### config.mk
export PLATFORM = ihp-sg13g2
export DESIGN_NAME = cs_block_packer
export DESIGN_NICKNAME = d
export VERILOG_FILES = /design/src/rtl/cs_pkg.sv /design/src/rtl/cs_pad_fill.sv /design/src/rtl/cs_block_packer.sv
export SDC_FILE = /design/constraint.sdc
export NUM_CORES = 1
export LEC_CHECK = 0
export BUFFER_PORTS_ARGS = -buffer_cell sg13g2_buf_2
export CORE_MARGIN = 17
export CORE_UTILIZATION = 35
export DETAILED_ROUTE_END_ITERATION = 10
export PLACE_DENSITY_LB_ADDON = 0.25
export REMOVE_ABC_BUFFERS = 1
export SLEW_MARGIN = 20
export SYNTH_ARGS = -nofsm -noshare
export SYNTH_HDL_FRONTEND = slang
export SYNTH_SLANG_ARGS = --single-unit
export TNS_END_PERCENT = 50
### constraint.sdc
create_clock -name clk -period 1.5 [get_ports clk]
set_input_delay 0.075 -clock clk [delete_from_list [all_inputs] [get_ports clk]]
set_output_delay 0.075 -clock clk [all_outputs]
set_load 0.05 [all_outputs]
### src/rtl/cs_pkg.sv
// Shared types for the CS-cipher block packer.
// Build option CS_PACKER_PAD_EN selects PKCS#7-style padding and the PAD state.
package cs_pkg;
    localparam int BLOCK_BYTES = 8;

    typedef logic [63:0] cs_block_t;

`ifdef CS_PACKER_PAD_EN
    localparam bit PAD_EN = 1'b1;
    typedef enum logic [1:0] {S_FILL, S_HOLD, S_PAD} pk_state_t;
`else
    localparam bit PAD_EN = 1'b0;
    typedef enum logic [1:0] {S_FILL, S_HOLD} pk_state_t;
`endif

    // Extra block emitted after an exactly-full message when padding is enabled.
    localparam cs_block_t PAD_BLOCK = 64'h0808080808080808;
endpackage

### src/rtl/cs_pad_fill.sv
// Completes a partial block: bytes at positions >= cnt become the pad value (8-cnt)
// when CS_PACKER_PAD_EN is defined, zero otherwise. cnt is the number of valid bytes (1..8).
module cs_pad_fill
    import cs_pkg::*;
(
    input  cs_block_t  blk,
    input  logic [3:0] cnt,
    output cs_block_t  filled
);
    logic [7:0] fill_byte;

    assign fill_byte = PAD_EN ? {4'd0, 4'd8 - cnt} : 8'd0;

    generate
        for (genvar gi = 0; gi < BLOCK_BYTES; gi++) begin : g_byte
            assign filled[63-8*gi -: 8] = (4'(gi) < cnt) ? blk[63-8*gi -: 8] : fill_byte;
        end
    endgenerate
endmodule

### src/rtl/cs_block_packer.sv
// Packs a tlast-delimited byte stream into 64-bit blocks (first byte in [63:56]).
// Build option CS_PACKER_PAD_EN enables PKCS#7-style padding with a trailing pad block.
module cs_block_packer
    import cs_pkg::*;
#(
    parameter int CNT_W = 16
) (
    input  logic             clk,
    input  logic             rst,
    input  logic             s_axis_tvalid,
    input  logic [7:0]       s_axis_tdata,
    input  logic             s_axis_tlast,
    output logic             s_axis_tready,
    output logic             m_axis_tvalid,
    output logic [63:0]      m_axis_tdata,
    output logic             m_axis_tlast,
    input  logic             m_axis_tready,
    output logic [CNT_W-1:0] blk_count
);
    pk_state_t        state_reg;
    cs_block_t        asm_reg;
    cs_block_t        out_data_reg;
    logic [2:0]       idx_reg;
    logic             asm_last_reg;
    logic             out_valid_reg;
    logic             out_last_reg;
    logic             cnt_clr_reg;
    logic [CNT_W-1:0] blk_count_reg;
`ifdef CS_PACKER_PAD_EN
    logic             pad_pend_reg;
`endif

    logic      in_fire;
    logic      out_fire;
    logic      out_free;
    logic      blk_done;
    logic      need_pad;
    logic      blk_last;
    logic [5:0] shift;
    cs_block_t merged;
    cs_block_t filled;

    assign s_axis_tready = (state_reg == S_FILL) && !rst;
    assign in_fire  = s_axis_tvalid && s_axis_tready;
    assign out_fire = out_valid_reg && m_axis_tready;
    assign out_free = !out_valid_reg || m_axis_tready;

    // Byte idx lands at bit offset 8*(7-idx); the assembly register is zero between blocks.
    assign shift    = {~idx_reg, 3'b000};
    assign merged   = asm_reg | (cs_block_t'(s_axis_tdata) << shift);
    assign blk_done = (idx_reg == 3'd7) || s_axis_tlast;
    assign need_pad = PAD_EN && s_axis_tlast && (idx_reg == 3'd7);
    assign blk_last = s_axis_tlast && !need_pad;

    cs_pad_fill u_pad_fill (
        .blk    (merged),
        .cnt    ({1'b0, idx_reg} + 4'd1),
        .filled (filled)
    );

    always_ff @(posedge clk) begin
        if (rst) begin
            state_reg     <= S_FILL;
            asm_reg       <= '0;
            out_data_reg  <= '0;
            idx_reg       <= '0;
            asm_last_reg  <= 1'b0;
            out_valid_reg <= 1'b0;
            out_last_reg  <= 1'b0;
            cnt_clr_reg   <= 1'b0;
            blk_count_reg <= '0;
`ifdef CS_PACKER_PAD_EN
            pad_pend_reg  <= 1'b0;
`endif
        end else begin
            if (out_fire)
                out_valid_reg <= 1'b0;

            // Count is shown for one cycle after the tlast block, then cleared.
            cnt_clr_reg <= out_fire && out_last_reg;
            if (cnt_clr_reg)
                blk_count_reg <= out_fire ? CNT_W'(1) : '0;
            else if (out_fire && blk_count_reg != '1)
                blk_count_reg <= blk_count_reg + CNT_W'(1);

            case (state_reg)
                S_FILL: begin
                    if (in_fire) begin
                        if (blk_done) begin
                            idx_reg <= '0;
                            if (out_free) begin
                                out_data_reg  <= filled;
                                out_last_reg  <= blk_last;
                                out_valid_reg <= 1'b1;
                                asm_reg       <= '0;
`ifdef CS_PACKER_PAD_EN
                                state_reg     <= need_pad ? S_PAD : S_FILL;
`endif
                            end else begin
                                asm_reg      <= filled;
                                asm_last_reg <= blk_last;
`ifdef CS_PACKER_PAD_EN
                                pad_pend_reg <= need_pad;
`endif
                                state_reg    <= S_HOLD;
                            end
                        end else begin
                            asm_reg <= merged;
                            idx_reg <= idx_reg + 3'd1;
                        end
                    end
                end
                S_HOLD: begin
                    if (out_fire) begin
                        out_data_reg  <= asm_reg;
                        out_last_reg  <= asm_last_reg;
                        out_valid_reg <= 1'b1;
                        asm_reg       <= '0;
`ifdef CS_PACKER_PAD_EN
                        state_reg     <= pad_pend_reg ? S_PAD : S_FILL;
`else
                        state_reg     <= S_FILL;
`endif
                    end
                end
`ifdef CS_PACKER_PAD_EN
                S_PAD: begin
                    if (out_free) begin
                        out_data_reg  <= PAD_BLOCK;
                        out_last_reg  <= 1'b1;
                        out_valid_reg <= 1'b1;
                        state_reg     <= S_FILL;
                    end
                end
`endif
                default: state_reg <= S_FILL;
            endcase
        end
    end

    assign m_axis_tvalid = out_valid_reg;
    assign m_axis_tdata  = out_data_reg;
    assign m_axis_tlast  = out_last_reg;
    assign blk_count     = blk_count_reg;
endmodule
==> results of run 1 <==
[per-layer routing]
| layer | wire (um) | up-vias | share of wire (%) |
|---|---|---|---|
| Metal2 | 14390 | 2713 | 52 |
| Metal5 | 46 | - | 0.17 |
| Metal3 | 12400 | 91 | 45 |
| Metal1 | - | 3325 | - |
| Metal4 | 694 | 5 | 2.5 |
[repair_timing]
item                                   in CTS  in global routing
gates resized for setup                     0                  2
hold buffers                               10                  1
setup buffers                               0                  5
setup endpoints to repair                   0                 24
endpoints found under the hold margin      23                  1
[final timing paths]
kind / from / to / slack [ps]
worst max register to register: state_reg[0] / asm_reg[44] / 120
worst min-delay path: s_axis_tvalid / state_reg[0] / 160
worst min register to register: asm_reg[25] / asm_reg[25] / 280
worst max-delay path: state_reg[0] / asm_reg[44] / 120
[area by class of cell]
cell class	instances	area, um^2
repair buffers	202	1809
tie cells	152	1103
flip-flops and latches	152	7446
fillers	2306	20730
clock inverters	8	43.55
inverters	37	205.0
clock buffers	49	1504
multi-input cells	525	5010
[power breakdown]
group          switching, W  internal [W]  total, W
registers        0.00000963       0.00552   0.00553
logic              0.000293      0.000117  0.000411
clock network       0.00139       0.00318   0.00457
[cells in the final DEF, fill, tap and decap left out, types with 8 or more instances in the layout]
cell type / netlist / final
nand2_1: 57 / 57
o21ai_1: 53 / 53
nor2b_1: 9 / 9
buf_8: 10 / 34
mux2_1: 8 / 8
inv_1: 35 / 43
a21oi_1: 121 / 121
or3_1: 16 / 16
nor4_2: 8 / 8
buf_1: 37 / 77
or2_1: 11 / 11
buf_16: 2 / 16
nand3_1: 19 / 19
and2_1: 11 / 11
nor3_1: 39 / 39
tiehi: 1 / 152
a22oi_1: 19 / 19
dfrbpq_1: 152 / 152
buf_2: 21 / 109
nor2_1: 90 / 90
dlygate4sd3_1: 0 / 11
a21oi_2: 10 / 10
a21o_1: 24 / 24
[worst min-delay path: stages]
cell     delay [ps]
buf_2            70
nor2b_1          80
nand2_1          90
a21oi_1          50
a21oi_1          80
nor3_1           40
[metrics by stage]
step	hold slack [ps]	TNS (ps)	utilization, %	total power (W)
final	155.5	0	45.24	0.01051
after global placement	270.9	0	40.52	0.005968
after global routing	153.5	-20.87	45.24	0.01086
after CTS	29.66	0	45.05	0.01059
after detailed placement	273.2	0	40.52	0.005968
after floorplan	124.9	-124900	-	0.005781
[kinds of logic after synthesis]
| group | Yosys count |
|---|---|
| flip-flops | 152 |
| XOR/XNOR | 5 |
| AO/OA/AOI/OAI | 227 |
| multiplexers | 8 |
| AND/OR/NAND/NOR | 285 |
| other | 1 |
| buffers and inverters | 113 |
==> flow_summary.ini, run 1 <==
[status]
outcome = finished with violations
violations = max-fanout violations

[logic_synthesis]
yosysTopAreaCellShare_pct = 54.99
yosys.area.top_type = dfrbpq_1
syn_area_um2 = 13540
synth.most_common_cell = dfrbpq_1
ys_seq_area_share_pct = 54.99
avgSynthCellArea_um2 = 17.12
synthTopCellsByArea = dfrbpq_1 55%, a21oi_1 8.1%, nor2_1 4.8%
yosys_warnings = 1
synth_comb_area_leader = simple AND/OR/NAND/NOR gates
syn_inst = 791
synth-compound-area-share_pct = 16.50
synth_xor_area_share_pct = 0.5360
synth-simple-area-share_pct = 18.88
synth_flop_cell = dfrbpq_1
ys_ff_latch = 152
synth_commonest_cells = 152 x dfrbpq_1, 121 x a21oi_1, 90 x nor2_1
synthMuxAreaShare_pct = 1.072
ys_types = 36

[place]
placedCellCount = 1052
dp_slack_ps = 105.7
gp_congestion = 0.4823
placed_area_um2 = 15340
hpwl_mm = 20.84
port_buffers = 95

[routing]
dr.pass1.iters = 4
drt_wl_total_mm = 27.53
wl_per_cell_um = 24.47
ant_nets = 0
avgViaCountPerCell = 5.452
vias = 6134
drt_iter0_markers = 280
route.detailed.drc = 0

[critical_path]
crit_chain = buf_1 > nand3_1 > o21ai_1 > buf_2 > o21ai_1 > buf_1 > a22oi_1 > nor2_1
crit_slowest_cell = dfrbpq_1
path_class = flop to flop
cp-end-kind = flop
ff2ff_path_depth = 8
start_kind = flop
required_ps = 1740
slowest_delay_ps = 220
worst-path-buf-inv = 3
cp.arrival_ps = 1620
path_max_fanout = 7
crit_family = buffers and inverters
cp_num_cells = 8

[flow_run]
drv_cap = 0

[cells_and_area]
fin_nets = 1132
syn2layout_area_growth_pct = 26.44
antenna_cells = 0
drive_gt1_share_pct = 17.07
finalNonFillerCells = 1125
fin_area_um2 = 17120

[power_and_ir_drop]
ir_drop_mv = 13.46
powerDensity_nw_per_um2 = 614.0
p_leak_nw = 1379

[cts]
cts_buffers = 49
cts_tree = built
cts_sinks = 152
path_clk_slew_ps = 30
clock_path_buffers = 3
htreeDepth = 5
clkLatencyLatePin_ps = 380
clockRootBuffer = buf_8

[floorplanning]
fp.dieW_um = 230.7
dieArea_um2 = 53220
nWellTaps = 0
io_pins = 96
std_cell_rows = 51
initial_core_util_pct = 35.78
die_y_um = 230.7
core_um2 = 37850

[grt]
grt_usage_pct = 6.972
overflow = 0
use_metal2_pct = 16.95
use_metal3_pct = 11.51
grt_max_degree = 17
grt_pass1_wl_mm = 43.34
first_global_vias = 6484
antenna_found_initial = 0
grt_busiest_layer = Metal2
gr-usage-metal4_pct = 0

[sta]
slew_headroom_pct = 84.21
worst_slew_pin_slew_ps = 395.9
rsz0062_at_grt = yes
fmax_mhz = 724.2
hold_viol_final = 0
setup_viol = 0
finalCritPeriodShare_pct = 92.05
period_needed_ps = 1381
drv_slew = 0
fanout_violations = 1
worst_slack_ps = 119.3
worst_clock_skew_ps = 22.00

[hold_path]
hold_depth = 6
hold_path_class = input pin to flop
No activity file was read; power rests on OpenSTA's default activity.
==> inputs of run 2 (changes only) <==
--- a/config.mk
+++ b/config.mk
@@ -5,6 +5,7 @@
 export SDC_FILE = /design/constraint.sdc
 export NUM_CORES = 1
 export LEC_CHECK = 0
+export ABC_AREA = 1
 export BUFFER_PORTS_ARGS = -buffer_cell sg13g2_buf_2
 export CORE_MARGIN = 17
 export CORE_UTILIZATION = 35
@@ -14,5 +15,6 @@
 export SLEW_MARGIN = 20
 export SYNTH_ARGS = -nofsm -noshare
 export SYNTH_HDL_FRONTEND = slang
+export SYNTH_HIERARCHICAL = 1
 export SYNTH_SLANG_ARGS = --single-unit
 export TNS_END_PERCENT = 50
==> flow_summary.ini, run 2 <==
[logic_synthesis]
syn_area_um2 = 15660
synth.most_common_cell = a21oi_1
synth_flop_cell = dfrbpq_1
yosysTopAreaCellShare_pct = 47.55
avgSynthCellArea_um2 = 14.48
ys_ff_latch = 152
synthTopCellsByArea = dfrbpq_1 48%, a21oi_1 12%, o21ai_1 8.9%
syn_inst = 1082
yosys.area.top_type = dfrbpq_1
ys_types = 28
ys_seq_area_share_pct = 47.55
synth_commonest_cells = 214 x a21oi_1, 153 x o21ai_1, 152 x dfrbpq_1
yosys_warnings = 4

[power_and_ir_drop]
p_leak_nw = 1573
powerDensity_nw_per_um2 = 555.4
ir_drop_mv = 10.51

[cells_and_area]
multi_input_area_um2 = 7034
antenna_cells = 0
final-seq-area_um2 = 7448
drive_gt1_share_pct = 17.12
final_common_cell = a21oi_1
fin_nets = 1502
layout_common_cells = 211 x a21oi_1, 153 x o21ai_1, 152 x tiehi
n_fill_cell = 2717
syn2layout_area_growth_pct = 29.99
fin_area_um2 = 20360

[grt]
use_metal3_pct = 13.00
use_metal2_pct = 18.50
overflow = 0
grt_pass1_wl_mm = 55.91
gr-usage-metal4_pct = 0.007198
grt_busiest_layer = Metal2
first_global_vias = 8677
antenna_found_initial = 0
grt_usage_pct = 7.734
grt_max_degree = 17

[sta]
setup_viol = 14
slew_headroom_pct = 88.23
finalCritPeriodShare_pct = 102.5
hold_viol_final = 0
fmax_mhz = 650.5
drv_slew = 0
rsz0062_at_grt = yes
worst_clock_skew_ps = 4.241
worst_slew_pin_slew_ps = 295.2
whs_ps = 44.09
fanout_violations = 1
worst_slack_ps = -37.29
period_needed_ps = 1537

[cts]
path_clk_slew_ps = 30
clockRootBuffer = buf_8
cts_tree = built
clkLatencyLatePin_ps = 370
clock_path_buffers = 3
htreeDepth = 5
cts_buffers = 49
cts_sinks = 152

[routing]
avgViaCountPerCell = 5.664
route.detailed.drc = 0
wl_per_cell_um = 23.61
metal3_length_mm = 16.33
drt_iter0_markers = 423
ant_nets = 0
metal4WireLength_um = 792
dr.pass1.iters = 4
vias = 8467
drt_wl_total_mm = 35.29
wl_metal2_mm = 18.16

[place]
hpwl_mm = 26.39
dp_slack_ps = -61.78
port_buffers = 95
placed_area_um2 = 18480
gp_congestion = 0.4915

[floorplanning]
core_um2 = 43910
std_cell_rows = 55
fp.dieW_um = 245.6
die_y_um = 245.6
initial_core_util_pct = 35.67
io_pins = 96
nWellTaps = 0
dieArea_um2 = 60290

[status]
outcome = finished with violations
violations = max-fanout violations, negative setup slack

[critical_path]
path_class = flop to flop
cp-end-kind = flop
start_kind = flop
path_max_fanout = 5
required_ps = 1750
cp.arrival_ps = 1790

[hold_path]
hold_path_class = input pin to flop

[flow_run]
drv_cap = 0
==> run 2: cell count changes in the layout (fill, tap and decap cells not counted), moves of 42 or more <==
cell	delta
o21ai_1	+100
nor2b_1	+98
a21oi_1	+90
nor2_1	-78
buf_1	+68
a22oi_1	+47
nand2b_1	+47
nand3_1	+42
==> run 2: critical path, stage by stage (launching register included) <==
cell and delay [ps]:
dfrbpq_1 180, inv_2 40, nor3_2 100, nand4_1 100, buf_2 110, nor3_2 100
nand4_1 170, nor3_2 110, nand3_1 130, nand2_2 70, nand2_2 100, buf_2 110
nand2_1 40, a21oi_1 50
==> run 2: report_power, final <==
part,internal (W),switching [W]
clock,0.00318,0.00144
sequential,0.00573,0.0000794
combinational,0.000310,0.000576
total,0.00922,0.00209
==> run 2: final cells by class <==
| cell class | instances | share of cell area [%] |
|---|---|---|
| clock buffers | 49 | 7.387 |
| clock inverters | 8 | 0.2139 |
| inverters | 77 | 2.139 |
| multi-input cells | 753 | 34.55 |
| flip-flops and latches | 152 | 36.58 |
| tie cells | 152 | 5.418 |
| repair buffers | 304 | 13.71 |
==> run 2: logic make-up (layout without fill, tap and decap cells) <==
logic type	Yosys count	count (layout)	share of synthesized area, %
buffers and inverters	176	438	7.832
XOR/XNOR	1	1	0.09268
flip-flops	152	152	47.55
AO/OA/AOI/OAI	444	444	26.85
other	1	152	0.04634
AND/OR/NAND/NOR	308	308	17.63
==> run 2: per-layer routing <==
layer	vias to the layer above	share of wire [%]
Metal5	-	0.043
Metal4	4	2.2
Metal3	145	46
Metal2	3798	51
Metal1	4520	-
==> run 2: through the flow <==
step                setup TNS, ps  utilization, %  total power [W]  std cells
global placement                0           42.06         0.006708       1409
global route                -2563           46.37          0.01169       1495
floorplan                 -351160               -         0.006414       1134
CTS                        -432.8           45.95          0.01137       1483
detailed placement         -635.1           42.09         0.006721       1411
finish                     -344.0           46.37          0.01131       1495
==> run 2: path summary, 6_finish.rpt <==
kind                  from       endpoint  slack, ps  depth (start not counted)
min reg2reg   asm_last_reg   asm_last_reg        290                          2
max reg2reg   blk_count[2]  blk_count[13]        -40                         13
max           blk_count[2]  blk_count[13]        -40                         13
min          s_axis_tvalid   asm_last_reg         40                          5
==> run 2: timing repair <==
item	4_1_cts	5_1_grt
hold buffers	4	0
setup buffers	11	13
hold endpoints to repair	8	0
resized for setup	0	34
endpoints found under the setup margin	12	123
pin swaps	1	6
==> inputs of run 3 (changes only) <==
--- a/config.mk
+++ b/config.mk
@@ -12,6 +12,7 @@
 export DETAILED_ROUTE_END_ITERATION = 10
 export PLACE_DENSITY_LB_ADDON = 0.25
 export REMOVE_ABC_BUFFERS = 1
+export SETUP_SLACK_MARGIN = 0.5
 export SLEW_MARGIN = 20
 export SYNTH_ARGS = -nofsm -noshare
 export SYNTH_HDL_FRONTEND = slang
==> flow_summary.ini, run 3 (same netlist as run 2, synthesis figures left out) <==
[place]
hpwl_mm = 26.39
placedCellCount = 1411
gp_congestion = 0.4915
port_buffers = 95

[floorplanning]
initial_core_util_pct = 35.67
std_cell_rows = 55
nWellTaps = 0
fp.dieW_um = 245.6
dieArea_um2 = 60290
core_um2 = 43910
die_y_um = 245.6
io_pins = 96

[critical_path]
path_class = flop to flop
critPathLaunch = blk_count[2]
endpoint = blk_count[13]
ff2ff_path_depth = 13
start_kind = flop
r2r-end = blk_count[13]
path_max_fanout = 5
cp-end-kind = flop
required_ps = 1750
cp.arrival_ps = 1810
rr_startpoint = blk_count[2]
ff2ff_setup_slack_ps = -60

[routing]
avgViaCountPerCell = 5.692
route.detailed.drc = 0
drt_iter0_markers = 512
dr.pass1.iters = 5
wl_per_cell_um = 24.52
vias = 8903
drt_wl_total_mm = 38.34
ant_nets = 0

[sta]
hold_viol_final = 3
fmax_mhz = 643.0
rsz0062_at_grt = yes
worst_clock_skew_ps = 4.261
setup_viol = 14
drv_slew = 0
finalCritPeriodShare_pct = 103.7
whs_ps = -25.85
worst_slack_ps = -55.20
slew_headroom_pct = 88.47
period_needed_ps = 1555
fanout_violations = 1
worst_slew_pin_slew_ps = 289.1

[cts]
cts-hold-fix-buffers = 6
clock_path_buffers = 3
cts_tree = built
clkLatencyLatePin_ps = 370
cts_sinks = 152
htreeDepth = 5
path_clk_slew_ps = 30
cts_buffers = 49
clockRootBuffer = buf_8

[grt]
antenna_found_initial = 0
overflow = 0
first_global_vias = 8829
grt_usage_pct = 7.993
grt_max_degree = 17
grt_pass1_wl_mm = 57.67

[cells_and_area]
n_fill_cell = 2473
finalNonFillerCells = 1564
layout_common_cells = 153 x o21ai_1, 152 x tiehi, 148 x buf_2
multi_input_area_um2 = 8061
final-seq-area_um2 = 7455
drive_gt1_share_pct = 35.81
antenna_cells = 0
syn2layout_area_growth_pct = 51.25
fin_nets = 1571
final_common_cell = o21ai_1

[hold_path]
min_from = s_axis_tvalid
hold_path_class = input pin to flop

[power_and_ir_drop]
powerDensity_nw_per_um2 = 488.4
ir_drop_mv = 8.063
finalPower_w = 0.01157
p_leak_nw = 1455

[flow_run]
drv_cap = 0

[status]
violations = negative hold slack, max-fanout violations, negative setup slack
outcome = finished with violations
[run 3: changes by cell type in the layout (fill, tap and decap cells not counted), moves of 12 or more]
cell     before  now
nand2_2       9   21
nand2_1      33   21
a21oi_1     211   95
nor2b_1     107   28
buf_2       134  148
a21oi_2      14  130
nor2b_2       1   80
buf_8        50   68
buf_16       16   52
[run 3: worst max-delay path: stages, from the launching register on]
cell and delay (ps):
dfrbpq_1 180, inv_2 40, nor3_2 100, nand4_1 100, buf_2 110, nor3_2 100
nand4_1 170, nor3_2 110, nand3_1 140, nand2_2 80, nand2_2 100, buf_2 110
nand2_1 40, a21oi_1 50
[run 3: power by group]
group | total (W) | internal (W) | switching, W
clock | 0.00462 | 0.00318 | 0.00144
combinational | 0.00113 | 0.000478 | 0.000651
sequential | 0.00582 | 0.00573 | 0.0000900
total | 0.0116 | 0.00939 | 0.00218
[run 3: per-layer routing]
| layer | track usage (%) | routed length [um] |
|---|---|---|
| Metal2 | 19.48 | 20170 |
| Metal3 | 13.16 | 17080 |
| Metal4 | 0 | 1072 |
| Metal5 | 0 | 16 |
[run 3: final cells by class]
cell class / count / share of cell area [%]
timing repair buffer: 373 / 21.32
inverter: 77 / 1.991
clock buffer: 49 / 6.349
clock inverter: 8 / 0.1838
sequential: 152 / 31.47
multi-input combinational: 753 / 34.03
tie: 152 / 4.657
[run 3: how the worst min path moves through the flow]
stage                     to  slack, ps  cells past startpoint
2_1_floorplan  m_axis_tvalid        130                      1
3_3_place_gp    asm_last_reg        280                      2
3_5_place_dp    asm_last_reg        280                      2
4_1_cts        m_axis_tvalid        -70                      4
5_1_grt        m_axis_tvalid        -50                      5
6_report       m_axis_tvalid        -30                      5
[run 3: what timing repair did]
action	CTS	global route
resized for setup	207	240
cloned	0	0
setup buffers	42	48
endpoints found under the hold margin	8	3
endpoints found under the setup margin	147	151
pin swaps	87	177
[run 3: through the flow]
step	hold slack [ps]	utilization (%)	cell area [um^2]	TNS (ps)	setup WS (ps)
after floorplan	127.7	-	15960	-351160	-2913
after global placement	275.8	42.06	18470	0	9.534
after detailed placement	280.5	42.09	18480	-635.1	-61.78
after CTS	-65.10	49.21	21610	-431.1	-41.46
after global routing	-45.85	53.95	23690	-2707	-206.9
final	-25.85	53.95	23690	-561.0	-55.20
